File: src/rtl/nivel2_timer_contagem_pkg.sv
// nivel2_timer_contagem_pkg
// Shared definitions for the cook-time countdown timer.
// Contents:
//   - state_t : controller state encodings.
//   - BCD_0, BCD_5, BCD_9 : BCD constants used for zero detection,
//     digit wrap values and keypad digit validation.
package nivel2_timer_contagem_pkg;

  typedef enum logic [1:0] {
    ST_IDLE     = 2'd0,
    ST_LOADED   = 2'd1,
    ST_COUNTING = 2'd2,
    ST_DONE     = 2'd3
  } state_t;

  localparam logic [3:0] BCD_0 = 4'd0;
  localparam logic [3:0] BCD_5 = 4'd5;
  localparam logic [3:0] BCD_9 = 4'd9;

endpackage

File: src/rtl/nivel2_bcd_digito_desc.sv
// nivel2_bcd_digito_desc
// One BCD down-counting digit. Digits are chained by borrow to build
// a multi-digit countdown.
// Ports:
//   clk      : system clock
//   rst      : synchronous active-high reset (q -> 0)
//   en       : decrement enable for this cycle
//   load     : load load_val (takes priority over en)
//   load_val : value to load
//   wrap_val : value taken when decrementing from 0 (9 or 5)
//   q        : current digit
//   borrow   : high when this digit wraps (q==0 while enabled)
module nivel2_bcd_digito_desc
  import nivel2_timer_contagem_pkg::*;
(
  input  logic       clk,
  input  logic       rst,
  input  logic       en,
  input  logic       load,
  input  logic [3:0] load_val,
  input  logic [3:0] wrap_val,
  output logic [3:0] q,
  output logic       borrow
);

  always_ff @(posedge clk) begin
    if (rst) begin
      q <= BCD_0;
    end else if (load) begin
      q <= load_val;
    end else if (en) begin
      q <= (q == BCD_0) ? wrap_val : q - 4'd1;
    end
  end

  assign borrow = en && (q == BCD_0);

endmodule

File: src/rtl/nivel2_timer_contagem.sv
// nivel2_timer_contagem
// Microwave cook-time countdown timer (MM:SS, BCD). Accepts keypad
// digit entry by shifting left, counts down once per tick_1hz while
// the magnetron is on, and raises timer_done when 00:00 is reached.
// Ports:
//   clk, rst      : clock, synchronous active-high reset
//   tick_1hz      : one-cycle count enable, once per second
//   mag_on        : magnetron-on level
//   clear         : synchronous clear of the cook time
//   digit_valid   : strobe qualifying digit
//   digit         : BCD keypad digit
//   sec_ones .. min_tens : current time, BCD, registered
//   zero          : all digits are 0 (registered)
//   timer_done    : high in DONE (registered)
module nivel2_timer_contagem
  import nivel2_timer_contagem_pkg::*;
#(
  parameter int MAX_MIN_TENS = 9
) (
  input  logic       clk,
  input  logic       rst,
  input  logic       tick_1hz,
  input  logic       mag_on,
  input  logic       clear,
  input  logic       digit_valid,
  input  logic [3:0] digit,
  output logic [3:0] sec_ones,
  output logic [3:0] sec_tens,
  output logic [3:0] min_ones,
  output logic [3:0] min_tens,
  output logic       zero,
  output logic       timer_done
);

  localparam logic [3:0] MAX_MT = 4'(MAX_MIN_TENS);

  state_t     state_q;
  logic       zero_q;
  logic       done_q;
  logic [3:0] so_q, st_q, mo_q, mt_q;
  logic       so_b, st_b, mo_b, mt_b;

  logic entry_ok;
  logic entry_zero;
  logic dec;
  logic at_one;
  logic load;

  // min_ones becomes min_tens on entry, so it is what the limit gates.
  assign entry_ok = !clear && digit_valid && (state_q != ST_COUNTING) &&
                    (digit <= BCD_9) && (mo_q <= MAX_MT);
  assign entry_zero = (st_q == BCD_0) && (so_q == BCD_0) &&
                      (mo_q == BCD_0) && (digit == BCD_0);
  // A tick only counts while already COUNTING with mag_on still high.
  assign dec = !clear && (state_q == ST_COUNTING) && mag_on && tick_1hz;
  assign at_one = (mt_q == BCD_0) && (mo_q == BCD_0) &&
                  (st_q == BCD_0) && (so_q == 4'd1);
  // Clear is implemented as a load of zeros.
  assign load = clear || entry_ok;

  nivel2_bcd_digito_desc u_sec_ones (
    .clk(clk), .rst(rst), .en(dec), .load(load),
    .load_val(clear ? BCD_0 : digit), .wrap_val(BCD_9),
    .q(so_q), .borrow(so_b)
  );

  nivel2_bcd_digito_desc u_sec_tens (
    .clk(clk), .rst(rst), .en(so_b), .load(load),
    .load_val(clear ? BCD_0 : so_q), .wrap_val(BCD_5),
    .q(st_q), .borrow(st_b)
  );

  nivel2_bcd_digito_desc u_min_ones (
    .clk(clk), .rst(rst), .en(st_b), .load(load),
    .load_val(clear ? BCD_0 : st_q), .wrap_val(BCD_9),
    .q(mo_q), .borrow(mo_b)
  );

  nivel2_bcd_digito_desc u_min_tens (
    .clk(clk), .rst(rst), .en(mo_b), .load(load),
    .load_val(clear ? BCD_0 : mo_q), .wrap_val(BCD_9),
    .q(mt_q), .borrow(mt_b)
  );

  always_ff @(posedge clk) begin
    if (rst || clear) begin
      state_q <= ST_IDLE;
      zero_q  <= 1'b1;
      done_q  <= 1'b0;
    end else begin
      case (state_q)
        ST_IDLE, ST_DONE: begin
          if (entry_ok) begin
            state_q <= entry_zero ? ST_IDLE : ST_LOADED;
            zero_q  <= entry_zero;
            done_q  <= 1'b0;
          end
        end
        ST_LOADED: begin
          if (entry_ok) begin
            state_q <= entry_zero ? ST_IDLE : ST_LOADED;
            zero_q  <= entry_zero;
          end else if (mag_on) begin
            state_q <= ST_COUNTING;
          end
        end
        ST_COUNTING: begin
          if (!mag_on) begin
            state_q <= ST_LOADED;
          end else if (dec) begin
            // mt_b marks a wrap past 00:00; stop there rather than
            // keep running on a wrapped time.
            if (at_one || mt_b) begin
              state_q <= ST_DONE;
              done_q  <= 1'b1;
            end
            zero_q <= at_one;
          end
        end
        default: begin
          state_q <= ST_IDLE;
          done_q  <= 1'b0;
        end
      endcase
    end
  end

  assign sec_ones   = so_q;
  assign sec_tens   = st_q;
  assign min_ones   = mo_q;
  assign min_tens   = mt_q;
  assign zero       = zero_q;
  assign timer_done = done_q;

endmodule

File: config.mk
export PLATFORM = ihp-sg13g2
export DESIGN_NAME = nivel2_timer_contagem
export DESIGN_NICKNAME = d
export VERILOG_FILES = /design/src/rtl/nivel2_timer_contagem_pkg.sv /design/src/rtl/nivel2_bcd_digito_desc.sv /design/src/rtl/nivel2_timer_contagem.sv
export SDC_FILE = /design/constraint.sdc
export NUM_CORES = 1
export LEC_CHECK = 0
export BUFFER_PORTS_ARGS = -buffer_cell sg13g2_buf_1
export CORE_MARGIN = 30
export CORE_UTILIZATION = 45
export DETAILED_ROUTE_END_ITERATION = 6
export HOLD_SLACK_MARGIN = 0.02
export PLACE_DENSITY = 0.67
export RECOVER_POWER = 100
export SETUP_SLACK_MARGIN = 0.15
export SYNTH_ARGS = -nofsm -noshare
export SYNTH_HDL_FRONTEND = slang
export SYNTH_SLANG_ARGS = --single-unit
File: constraint.sdc
create_clock -name clk -period 3.05 [get_ports clk]
set_clock_uncertainty 0.2 [all_clocks]
set_input_delay 0.4575 -clock clk [delete_from_list [all_inputs] [get_ports clk]]
set_output_delay 0.4575 -clock clk [all_outputs]
set_load 0.05 [all_outputs]
---- After elaboration in Yosys (flattened, before gate mapping) ----
Cells that the tools add are included.
word-level totals
  input port bits ......................... 10
  word-level logic and storage cells ...... 96
  output and inout bits ................... 18
  bits in registers ....................... 20
operators by class
  muxes and demuxes ....................... 33
  magnitude comparators ................... 2
  add/sub/neg operators ................... 4
  eq/ne operators ......................... 13
  reduce and logical (&&, ||, !) cells .... 37
operators by type and width
  cell                 count
  $mux 4               16
  $logic_not 4->1      5
  $logic_and 1x1->1    17
  $sub 4x1->4 const B  4
  $mux 2               6
  $reduce_bool 2->1    5
  $le 4x4->1 const B   2
  $mux 1               8
  $ne 2x1->1 const B   3
  $ne 2x2->1 const B   3
  $ne 3x2->1 const B   2
  $pmux 2 s3           1
  $reduce_and 5->1     1
  $eq 2x2->1 const B   2
  $eq 4x1->1 const B   1
  $pmux 1 s2           2
  $reduce_and 4->1     1
  $logic_or 1x1->1     3
  $ne 3x3->1 const B   1
  $reduce_and 3->1     1
  $reduce_or 3->1      1
  $eq 2x1->1 const B   1
  $logic_not 2->1      1
  $reduce_or 2->1      1
  $logic_not 1->1      1

---- Depth between registers and ports, before layout ----
Gate-level depths: netlist of run 1.
  depth after elaboration ................. 13
  mapped depth ............................ 7
  depth with buffers taken out ............ 5

---- Cells and area by module ----
Synthesis of run 1 repeated with hierarchy kept, for this count alone.
unflattened totals
  cell total of the unflattened synthesis .. 212
  area total of the unflattened synthesis .. 2834.1 µm²
by module, submodules not included
  module                  cells each  seq. area each (µm²)  area each (µm²)  instances
  nivel2_bcd_digito_desc  35          196.0                 499.0            4
  nivel2_timer_contagem   72          196.0                 838.3            1

---- Worst setup path after synthesis of run 1 ----
OpenSTA, ideal clock, no wires.
  kind .................................... input to register
  start ................................... input tick_1hz
  end ..................................... register u_min_tens.q[1]
  library setup time ...................... 139 ps
  path buffers ............................ 0
  cell stages on the path ................. 5
  arrival time ............................ 1282 ps
  setup slack ............................. 1429 ps
  required time ........................... 2711 ps
  path through ............................ nand2_2 -> nor4_2 -> nand3_1 -> and2_1 -> a221oi_1
on the way
  cells in the longest elaborated chain, start to end .. 5
RTL lines
  item                             line                          source
  from (decl)                      nivel2_timer_contagem.sv:22   input logic tick_1hz,
  $logic_and 1x1->1                nivel2_timer_contagem.sv:55   assign dec = !clear && (state_q == ST_COUNTING) && mag_on && tick_1hz;
  $logic_and 1x1->1 (3 in series)  nivel2_bcd_digito_desc.sv:36  assign borrow = en && (q == BCD_0);
  $reduce_bool 2->1 (no line)      --
  to (signal assigned)             nivel2_bcd_digito_desc.sv:30  q <= load_val;
  to (signal assigned)             nivel2_bcd_digito_desc.sv:32  q <= (q == BCD_0) ? wrap_val : q - 4'd1;
  to (decl)                        nivel2_bcd_digito_desc.sv:22  output logic [3:0] q,
No other way between the ends.
A chain may end at the register's enable or synchronous reset.

---- Final worst setup path of run 1 ----
  start ................................... register state_q[1]
  end ..................................... register u_min_tens.q[0]
on the way
  cells in the longest elaborated chain, start to end .. 8
  elaborated cells on any way between the ends .. 14
  those cells by class .................... eq/ne (2); mux (1); reduce/logical (11)
RTL lines
  item                             line                          source
  from (decl)                      nivel2_timer_contagem.sv:37   state_t state_q;
  from (signal assigned)           nivel2_timer_contagem.sv:94   state_q <= entry_zero ? ST_IDLE : ST_LOADED;
  from (signal assigned)           nivel2_timer_contagem.sv:101  state_q <= entry_zero ? ST_IDLE : ST_LOADED;
  $eq 2x2->1                       nivel2_timer_contagem.sv:55
  $logic_and 1x1->1 (3 in series)  nivel2_timer_contagem.sv:55
  $logic_and 1x1->1 (3 in series)  nivel2_bcd_digito_desc.sv:36
  $reduce_bool 2->1 (no line)      --
Several ways; a longest one is shown, not always the timed one.

==> flow_summary.ini, run 1 <==
[cts]
cts_resized = 0
numCtsBuffers = 5
clockBufferDepth = 2
cts.sinks = 20
clk_pin_slew_ps = 40
cts_hold_buf = 0
worstSkewPairLatency_ps = 190
cts_tree = done
cts-root-buf = buf_4
postCtsSetupBuffers = 0
htreeDepth = 2

[floorplan]
taps = 0
core-area_um2 = 5310
start_util = 0.469
dieHeight_um = 134
fp-row-count = 19
die_area_um2 = 18100
io_pins = 28
die_w_um = 134

[detailed_routing]
avgRoutedWirePerCell_um = 23.9
viasPerCell = 6.20
routed_wl_um = 5450
drc = 0
drtAntennaViolNets = 0
drt_iter0_markers = 139
num_vias = 1414
firstDrtPassIters = 4

[synthesis]
avgSynthCellArea_um2 = 14.1
yosys_warnings = 1
ys_seq_area_frac = 0.394
ys_types = 29
syn_inst = 176
ys_seq_elements = 20
synth_area_um2 = 2490

[sta]
finalHoldViolCount = 0
slew_headroom = 0.756
finalSetupViolations = 0
drv_fanout = 0
min_period_ps = 2010
rsz0062_at_grt = false
fmax_mhz = 497
worst_pin_slew_ps = 612
finalCritPeriodShare = 0.660
slew_viol_final = 0
fin_tns_setup_ps = 0

[pwr]
pwr-share-seq = 0.656
comb_power_share = 0.135
power.density_nw_per_um2 = 196
switching_share = 0.209
peakVddDrop_mv = 1.39
power_frac_clock = 0.209
p_int_mw = 0.448
switchingPower_mw = 0.119
p_leak_nw = 156

[worst_setup_path]
end_kind = register
required_ps = 2900
path_class = register to register
critPathMaxFanout = 7
arrival_ps = 1860
start_kind = register

[placement]
io_buffer_count = 27
gp_congestion = 0.479
dpl.hpwl_um = 4360
post_dp_cell_area_um2 = 2830

[hold_path]
hp-class = register to register

[global_routing]
first_global_vias = 1429
grt_antenna_before_repair = 0
grt_pass1_wl_um = 8750
grt_max_degree = 9
gr-usage-all-layers = 0.0431
overflow = 0

[final_layout]
n_antenna_cell = 0
nets = 240
drive_above_1_share = 0.0395
area_growth_pct = 16.1
stdcell_area_um2 = 2890
mostFrequentLayoutCells = buf_1, dfrbpq_1, tiehi
final_common_cell = buf_1

[status]
status = finished, final reports clean

[job]
max_cap_viol_count = 0
==> synth_stat cells <==
cell type  number  share of area
inv_1          10          0.022
and2_1          4          0.015
nand2_1         9          0.026
nand3b_1        2          0.010
mux2_1          3          0.022
tiehi           1         0.0029
a22oi_1         7          0.031
nor4_2          3          0.026
o21ai_1        18          0.066
and4_1          1         0.0058
buf_2           1         0.0036
nor3_1         14          0.051
or2_1           2         0.0073
dfrbpq_1       20           0.39
xor2_1          4          0.023
nand4_1         2         0.0087
nor2_1         19          0.055
buf_1           6          0.017
nand2_2         1         0.0044
nor4_1          3          0.013
a21oi_1         7          0.026
and3_1          2          0.010
nor2b_1         5          0.018
a221oi_1        9          0.052
or4_1           1         0.0058
nand3_1        11          0.040
nand2b_1        8          0.029
or2_2           1         0.0044
a21o_1          2          0.010
==> area by class of cell <==
cell class,count,area [um^2]
Fill cell,333,2420
Sequential cell,20,980
Timing Repair Buffer,35,254
Multi-Input combinational cell,138,1380
Tie cell,20,145
Inverter,10,54.4
Clock buffer,5,72.6
==> through the flow <==
step	utilization	worst slack, ps	hold WS [ps]	std cells	power [mW]
final	0.544	1040	102	228	0.567
after global routing	0.544	845	124	228	0.589
after CTS	0.546	1300	102	228	0.572
after detailed placement	0.533	1100	91.5	223	0.452
after global placement	0.533	1180	90.5	223	0.451
after floorplan	-	1430	111	195	0.431
==> routing by layer <==
metal | vias up | track usage | wire, um
Metal2 | 633 | 0.109 | 2920
Metal3 | 40 | 0.0665 | 2300
Metal1 | 741 | - | -
Metal4 | 0 | 0.00179 | 232
Metal5 | - | 0 | 0
==> worst max-delay path: stages, from the launching register on <==
cell      delay (ps)
dfrbpq_1         220
nand2b_1         190
nor4_1           560
nand3_1          370
and2_1           170
a221oi_1         150
==> flip-flops by register name, indices dropped and copies added (netlist names) <==
register / flops
u_min_ones.q: 4
zero: 1
u_sec_ones.q: 4
u_min_tens.q: 4
timer_done: 1
state_q: 2
u_sec_tens.q: 4
==> power groups by stage <==
stage | logic, mW | registers [mW] | clock network [mW]
2_1_floorplan | 0.0426 | 0.388 | 0
3_3_place_gp | 0.0754 | 0.376 | 0
3_5_place_dp | 0.0764 | 0.376 | 0
4_1_cts | 0.0769 | 0.372 | 0.124
5_1_grt | 0.0849 | 0.373 | 0.131
6_report | 0.0767 | 0.372 | 0.118
==> cells by family (layout without fill, tap and decap cells) <==
group / count (synthesis) / in the layout / share of synthesized area
flip-flops: 20 / 20 / 0.394
AND/OR/NAND/NOR: 88 / 88 / 0.331
XOR/XNOR: 4 / 4 / 0.0233
multiplexers: 3 / 3 / 0.0219
buffers and inverters: 17 / 50 / 0.0430
other: 1 / 20 / 0.00292
AO/OA/AOI/OAI: 43 / 43 / 0.184
==> worst paths after layout <==
path,cells after the start,end,start,slack [ps]
worst max-delay path,5,u_min_tens.q[0]$_SDFFE_PP0P_,state_q[1]$_SDFFE_PP0P_,1040
worst min-delay path,2,timer_done$_SDFFE_PP0P_,timer_done$_SDFFE_PP0P_,100
worst max register to register,5,u_min_tens.q[0]$_SDFFE_PP0P_,state_q[1]$_SDFFE_PP0P_,1040
worst min register to register,2,timer_done$_SDFFE_PP0P_,timer_done$_SDFFE_PP0P_,100
Note: power is estimated with default switching activity, not from simulation.
==> inputs of run 2 (changes only) <==
- ABC_AREA: unset -> 1
- PLACE_DENSITY: 0.67 -> 0.7
- clock period: 3.05 -> 1.66 ns (I/O delays scaled with it)
==> run 2 against run 1 <==
  * Via count shrank 2.9%
  * Synthesized cell count grew 3.4%
  * Sequential power grew 91%
  * Synthesized area shrank 3.1%
  * Critical path depth grew 4
  * Hold slack lost 75 ps
  * Critical path type unchanged
==> flow_summary.ini, run 2 <==
[job]
max_cap_viol_count = 0

[detailed_routing]
routed_wl_um = 5200
highest_layer = Metal4
drtAntennaViolNets = 0
avgRoutedWirePerCell_um = 21.0
viasPerCell = 5.54
drt_iter0_markers = 78
wl_metal3_um = 2200
drc = 0
drt-metal2-wl_um = 2860
num_vias = 1373
firstDrtPassIters = 4
route.metal4.wl_um = 144

[synthesis]
yosys_warnings = 1
syn_inst = 182
synth_most_common_cell = o21ai_1
synth_area_um2 = 2410
netlist_top_cells_area = dfrbpq_1, o21ai_1, a21oi_1
synth.largest_area_cell = dfrbpq_1
avgSynthCellArea_um2 = 13.2
synth_common_cells = o21ai_1, a21oi_1, dfrbpq_1, nand2_1, inv_1
ys_seq_elements = 20
ys_types = 24
ys_seq_area_frac = 0.406
yosys_most_used_dff = dfrbpq_1
synth_top_cell_area_share = 0.406

[sta]
fin_tns_setup_ps = 0
rsz0062_at_grt = true
finalSetupViolations = 0
setup_slack_ps = 196
slew_headroom = 0.909
finalCritPeriodShare = 0.882
fmax_mhz = 683
min_period_ps = 1460
slew_viol_final = 0
finalHoldViolCount = 0
worst_pin_slew_ps = 227
drv_fanout = 0

[final_layout]
area_growth_pct = 21.1
fillers = 344
drive_above_1_share = 0.0968
nets = 260
stdcell_area_um2 = 2920
final_common_cell = buf_1
mostFrequentLayoutCells = buf_1, o21ai_1, a21oi_1
n_antenna_cell = 0
final_util = 0.557

[placement]
post_dp_cell_area_um2 = 2810
dpl.hpwl_um = 4170
dp_slack_ps = 82.9
gp_congestion = 0.500
io_buffer_count = 27

[cts]
numCtsBuffers = 5
cts-root-buf = buf_4
cts_tree = done
clockBufferDepth = 2
worstSkewPairLatency_ps = 190
cts.sinks = 20
htreeDepth = 2
clk_pin_slew_ps = 40

[floorplan]
dieHeight_um = 133
core-area_um2 = 5240
die_w_um = 133
io_pins = 28
die_area_um2 = 17700
start_util = 0.460
fp-row-count = 19
taps = 0

[global_routing]
gr-usage-all-layers = 0.0401
overflow = 0
grt_pass1_wl_um = 7990
grt_max_degree = 9
grt_antenna_before_repair = 0
first_global_vias = 1365

[pwr]
peakVddDrop_mv = 3.82
power.density_nw_per_um2 = 403
totalPowerFinal_mw = 1.18
p_leak_nw = 148

[worst_setup_path]
arrival_ps = 1330
critPathMaxFanout = 7
path_class = register to register
required_ps = 1530
start_kind = register
end_kind = register

[hold_path]
hp-class = input pin to register

[status]
status = finished, final reports clean
==> run 2: cell count changes in the layout (fill, tap and decap cells not counted), moves of 5 or more <==
cell      previous run  this run
a21oi_1              7        24
nand2_1              9        22
nor3_1              14         3
buf_1               35        44
inv_1               10        19
a221oi_1             9         1
o21ai_1             18        26
nand2b_1             8         1
a22oi_1              7        13
nor2_1              19        14
nor2b_1              5         0
==> run 2: where the power goes <==
group	internal (mW)	total [mW]	switching [mW]
combinational	0.0756	0.247	0.172
clock	0.111	0.217	0.106
sequential	0.690	0.712	0.0228
==> run 2: path summary, 6_finish.rpt <==
check	slack [ps]	to	start	depth (start not counted)
worst max-delay path	200	u_sec_tens.q[1]$_SDFFE_PP0P_	state_q[0]$_SDFFE_PP0P_	9
worst max register to register	200	u_sec_tens.q[1]$_SDFFE_PP0P_	state_q[0]$_SDFFE_PP0P_	9
worst min register to register	90	timer_done$_SDFFE_PP0P_	timer_done$_SDFFE_PP0P_	2
worst min-delay path	30	u_min_ones.q[3]$_SDFFE_PP0P_	rst	2
==> run 2: what timing repair did <==
item	in CTS	in global routing
endpoints found under the hold margin	0	0
pin swaps	0	4
gates resized for setup	1	8
hold buffers	0	0
setup buffers	2	3
endpoints found under the setup margin	5	16
==> run 2: metal layers <==
metal / GRT usage / vias to the layer above
Metal2: 0.101 / 595
Metal4: 0 / 0
Metal5: 0 / -
Metal3: 0.0631 / 25
Metal1: - / 753
==> run 2: cell type report <==
class,count,area [um^2],share of cell area
clock buffers,5,72.6,0.0249
inverters,26,165,0.0566
multi-input cells,131,1210,0.415
flip-flops and latches,20,983,0.337
tie cells,20,145,0.0497
repair buffers,46,343,0.117
==> run 2: cells by family (layout without fill, tap and decap cells) <==
kind of cell | Yosys count | after routing | share of synthesized area
compound gates | 66 | 66 | 0.266
simple gates | 62 | 62 | 0.223
buf+inv | 30 | 77 | 0.0835
flops | 20 | 20 | 0.406
xor+xnor | 3 | 3 | 0.0181
other cells | 1 | 20 | 0.00301
==> run 2: critical path: stages, from the launching register on <==
cell,delay [ps]
dfrbpq_2,230
nor2_2,50
inv_2,50
nand3_1,70
a21oi_1,90
nand2_1,160
inv_2,100
buf_1,180
a221oi_1,140
nor2_1,70
==> run 2: metrics by stage <==
stage               hold slack [ps]  instances
floorplan                       101        201
CTS                            25.9        245
finish                         26.4        248
global route                   32.4        248
detailed placement             84.1        238
global placement               83.5        238
==> inputs of run 3 (changes only) <==
- CORE_UTILIZATION: 45 -> 50
- PLACE_DENSITY: 0.7 -> 0.77
==> run 3 against run 2 <==
  * Routed wire length up 1.2%
  * Worst setup slack got worse by 68 ps
  * Combinational power rose by 2%
  * First-iteration DRC count fell by 2.6%
  * Die area decreased by 5.6%
  * Via count up 1.5%
  * Critical path depth is 2 higher
==> flow_summary.ini, run 3 (same netlist as run 2, synthesis figures left out) <==
[sta]
holdWs_ps = 75.6
worst_pin_slew_ps = 238
slew_headroom = 0.905
rsz0062_at_grt = true
finalCritPeriodShare = 0.923
fmax_mhz = 653
slew_viol_final = 0
min_period_ps = 1530
fin_tns_setup_ps = 0
finalSetupViolations = 0
finalHoldViolCount = 0
drv_fanout = 0

[global_routing]
grt_antenna_before_repair = 0
grt_pass1_wl_um = 8240
gr-usage-all-layers = 0.0447
overflow = 0
grt_max_degree = 9
first_global_vias = 1385

[detailed_routing]
avgRoutedWirePerCell_um = 20.8
drt_iter0_markers = 76
routed_wl_um = 5270
viasPerCell = 5.51
num_vias = 1394
firstDrtPassIters = 4
drtAntennaViolNets = 0
drc = 0

[placement]
gp_congestion = 0.497
post_dp_cell_area_um2 = 2800
io_buffer_count = 27
dpl.hpwl_um = 4200

[floorplan]
die_area_um2 = 16800
io_pins = 28
core-area_um2 = 4700
taps = 0
fp-row-count = 18
start_util = 0.513
dieHeight_um = 129
die_w_um = 129

[worst_setup_path]
regToRegEndpoint = u_min_ones.q[2]$_SDFFE_PP0P_
ff2ff_path_depth = 11
crit_start = state_q[0]$_SDFFE_PP0P_
worstReg2RegStart = state_q[0]$_SDFFE_PP0P_
r2r_setup_slack_ps = 130
start_kind = register
critical_path.max_stage_delay_ps = 220
end_kind = register
path_class = register to register
arrival_ps = 1400
critPathMaxFanout = 7
worstPathCellList = buf_2 > inv_4 > nand3_1 > nor2b_2 > nand3_1 > buf_2 > inv_1 > a21oi_1 > inv_1 > o21ai_1 > a21oi_1
required_ps = 1530
cpMaxStageDelayCell = dfrbpq_2

[cts]
cts.sinks = 20
clockBufferDepth = 2
clk_pin_slew_ps = 60
htreeDepth = 2
numCtsBuffers = 5
cts-root-buf = buf_2
worstSkewPairLatency_ps = 200
cts_tree = done

[pwr]
p_leak_nw = 117
peakVddDrop_mv = 8.56
power.density_nw_per_um2 = 380
totalPowerFinal_mw = 1.12

[final_layout]
final_util = 0.628
mostFrequentLayoutCells = buf_1, o21ai_1, a21oi_1
final_common_cell = buf_1
drive_above_1_share = 0.115
nets = 265
stdcell_area_um2 = 2950
area_growth_pct = 22.5
fillers = 282
n_antenna_cell = 0
seq_area_um2 = 983
multiInputGateArea_um2 = 1230

[hold_path]
hp-class = input pin to register
hp-start = digit[1]
hold_path_depth = 3
hold_end = u_sec_ones.q[1]$_SDFFE_PP0P_

[status]
status = finished, final reports clean

[job]
max_cap_viol_count = 0
## run 3: changes by cell type in the layout (fill, tap and decap cells not counted), sizes merged
cell / change
buf: +4
dlygate4sd3: +1
## run 3: how the worst max path moves through the flow
stage / endpoint / slack (ps)
detailed placement: u_min_ones.q[3]$_SDFFE_PP0P_ / 60
CTS: u_min_ones.q[0]$_SDFFE_PP0P_ / 140
floorplan: state_q[0]$_SDFFE_PP0P_ / 190
global placement: u_min_ones.q[3]$_SDFFE_PP0P_ / 90
finish: u_min_ones.q[2]$_SDFFE_PP0P_ / 130
global route: u_min_ones.q[3]$_SDFFE_PP0P_ / 40
## run 3: worst max-delay path, delay by kind of cell (launching register included)
family / cells / cell delay [ps]
buf+inv: 5 / 400
simple gates: 3 / 340
compound gates: 3 / 240
flops: 1 / 220
## run 3: final cells by class
class	instances	share of cell area
multi-input cells	131	0.418
repair buffers	51	0.130
clock buffers	5	0.0154
tie cells	20	0.0491
flip-flops and latches	20	0.333
inverters	26	0.0547
## run 3: power by group
| group | total [mW] | internal [mW] | switching [mW] |
|---|---|---|---|
| clock network | 0.157 | 0.0598 | 0.0970 |
| registers | 0.714 | 0.687 | 0.0266 |
| logic | 0.251 | 0.0777 | 0.173 |
| total | 1.12 | 0.824 | 0.297 |
## run 3: timing repair
item / CTS / global route
resized for setup: 3 / 8
hold endpoints to repair: 1 / 0
setup endpoints to repair: 12 / 19
setup buffers: 2 / 8
hold buffers: 1 / 0
pin swaps: 0 / 2
## run 3: per-layer routing
layer | GRT usage | wire length [um] | vias up
Metal5 | 0 | 0 | -
Metal4 | 0 | 207 | 0
Metal3 | 0.0692 | 2270 | 31
Metal2 | 0.115 | 2790 | 601
Metal1 | - | - | 762
## run 3: stage by stage
stage	cells	worst slack, ps
global placement	237	86.9
finish	253	128
CTS	245	136
detailed placement	237	62.9
global route	253	42.8
floorplan	201	188
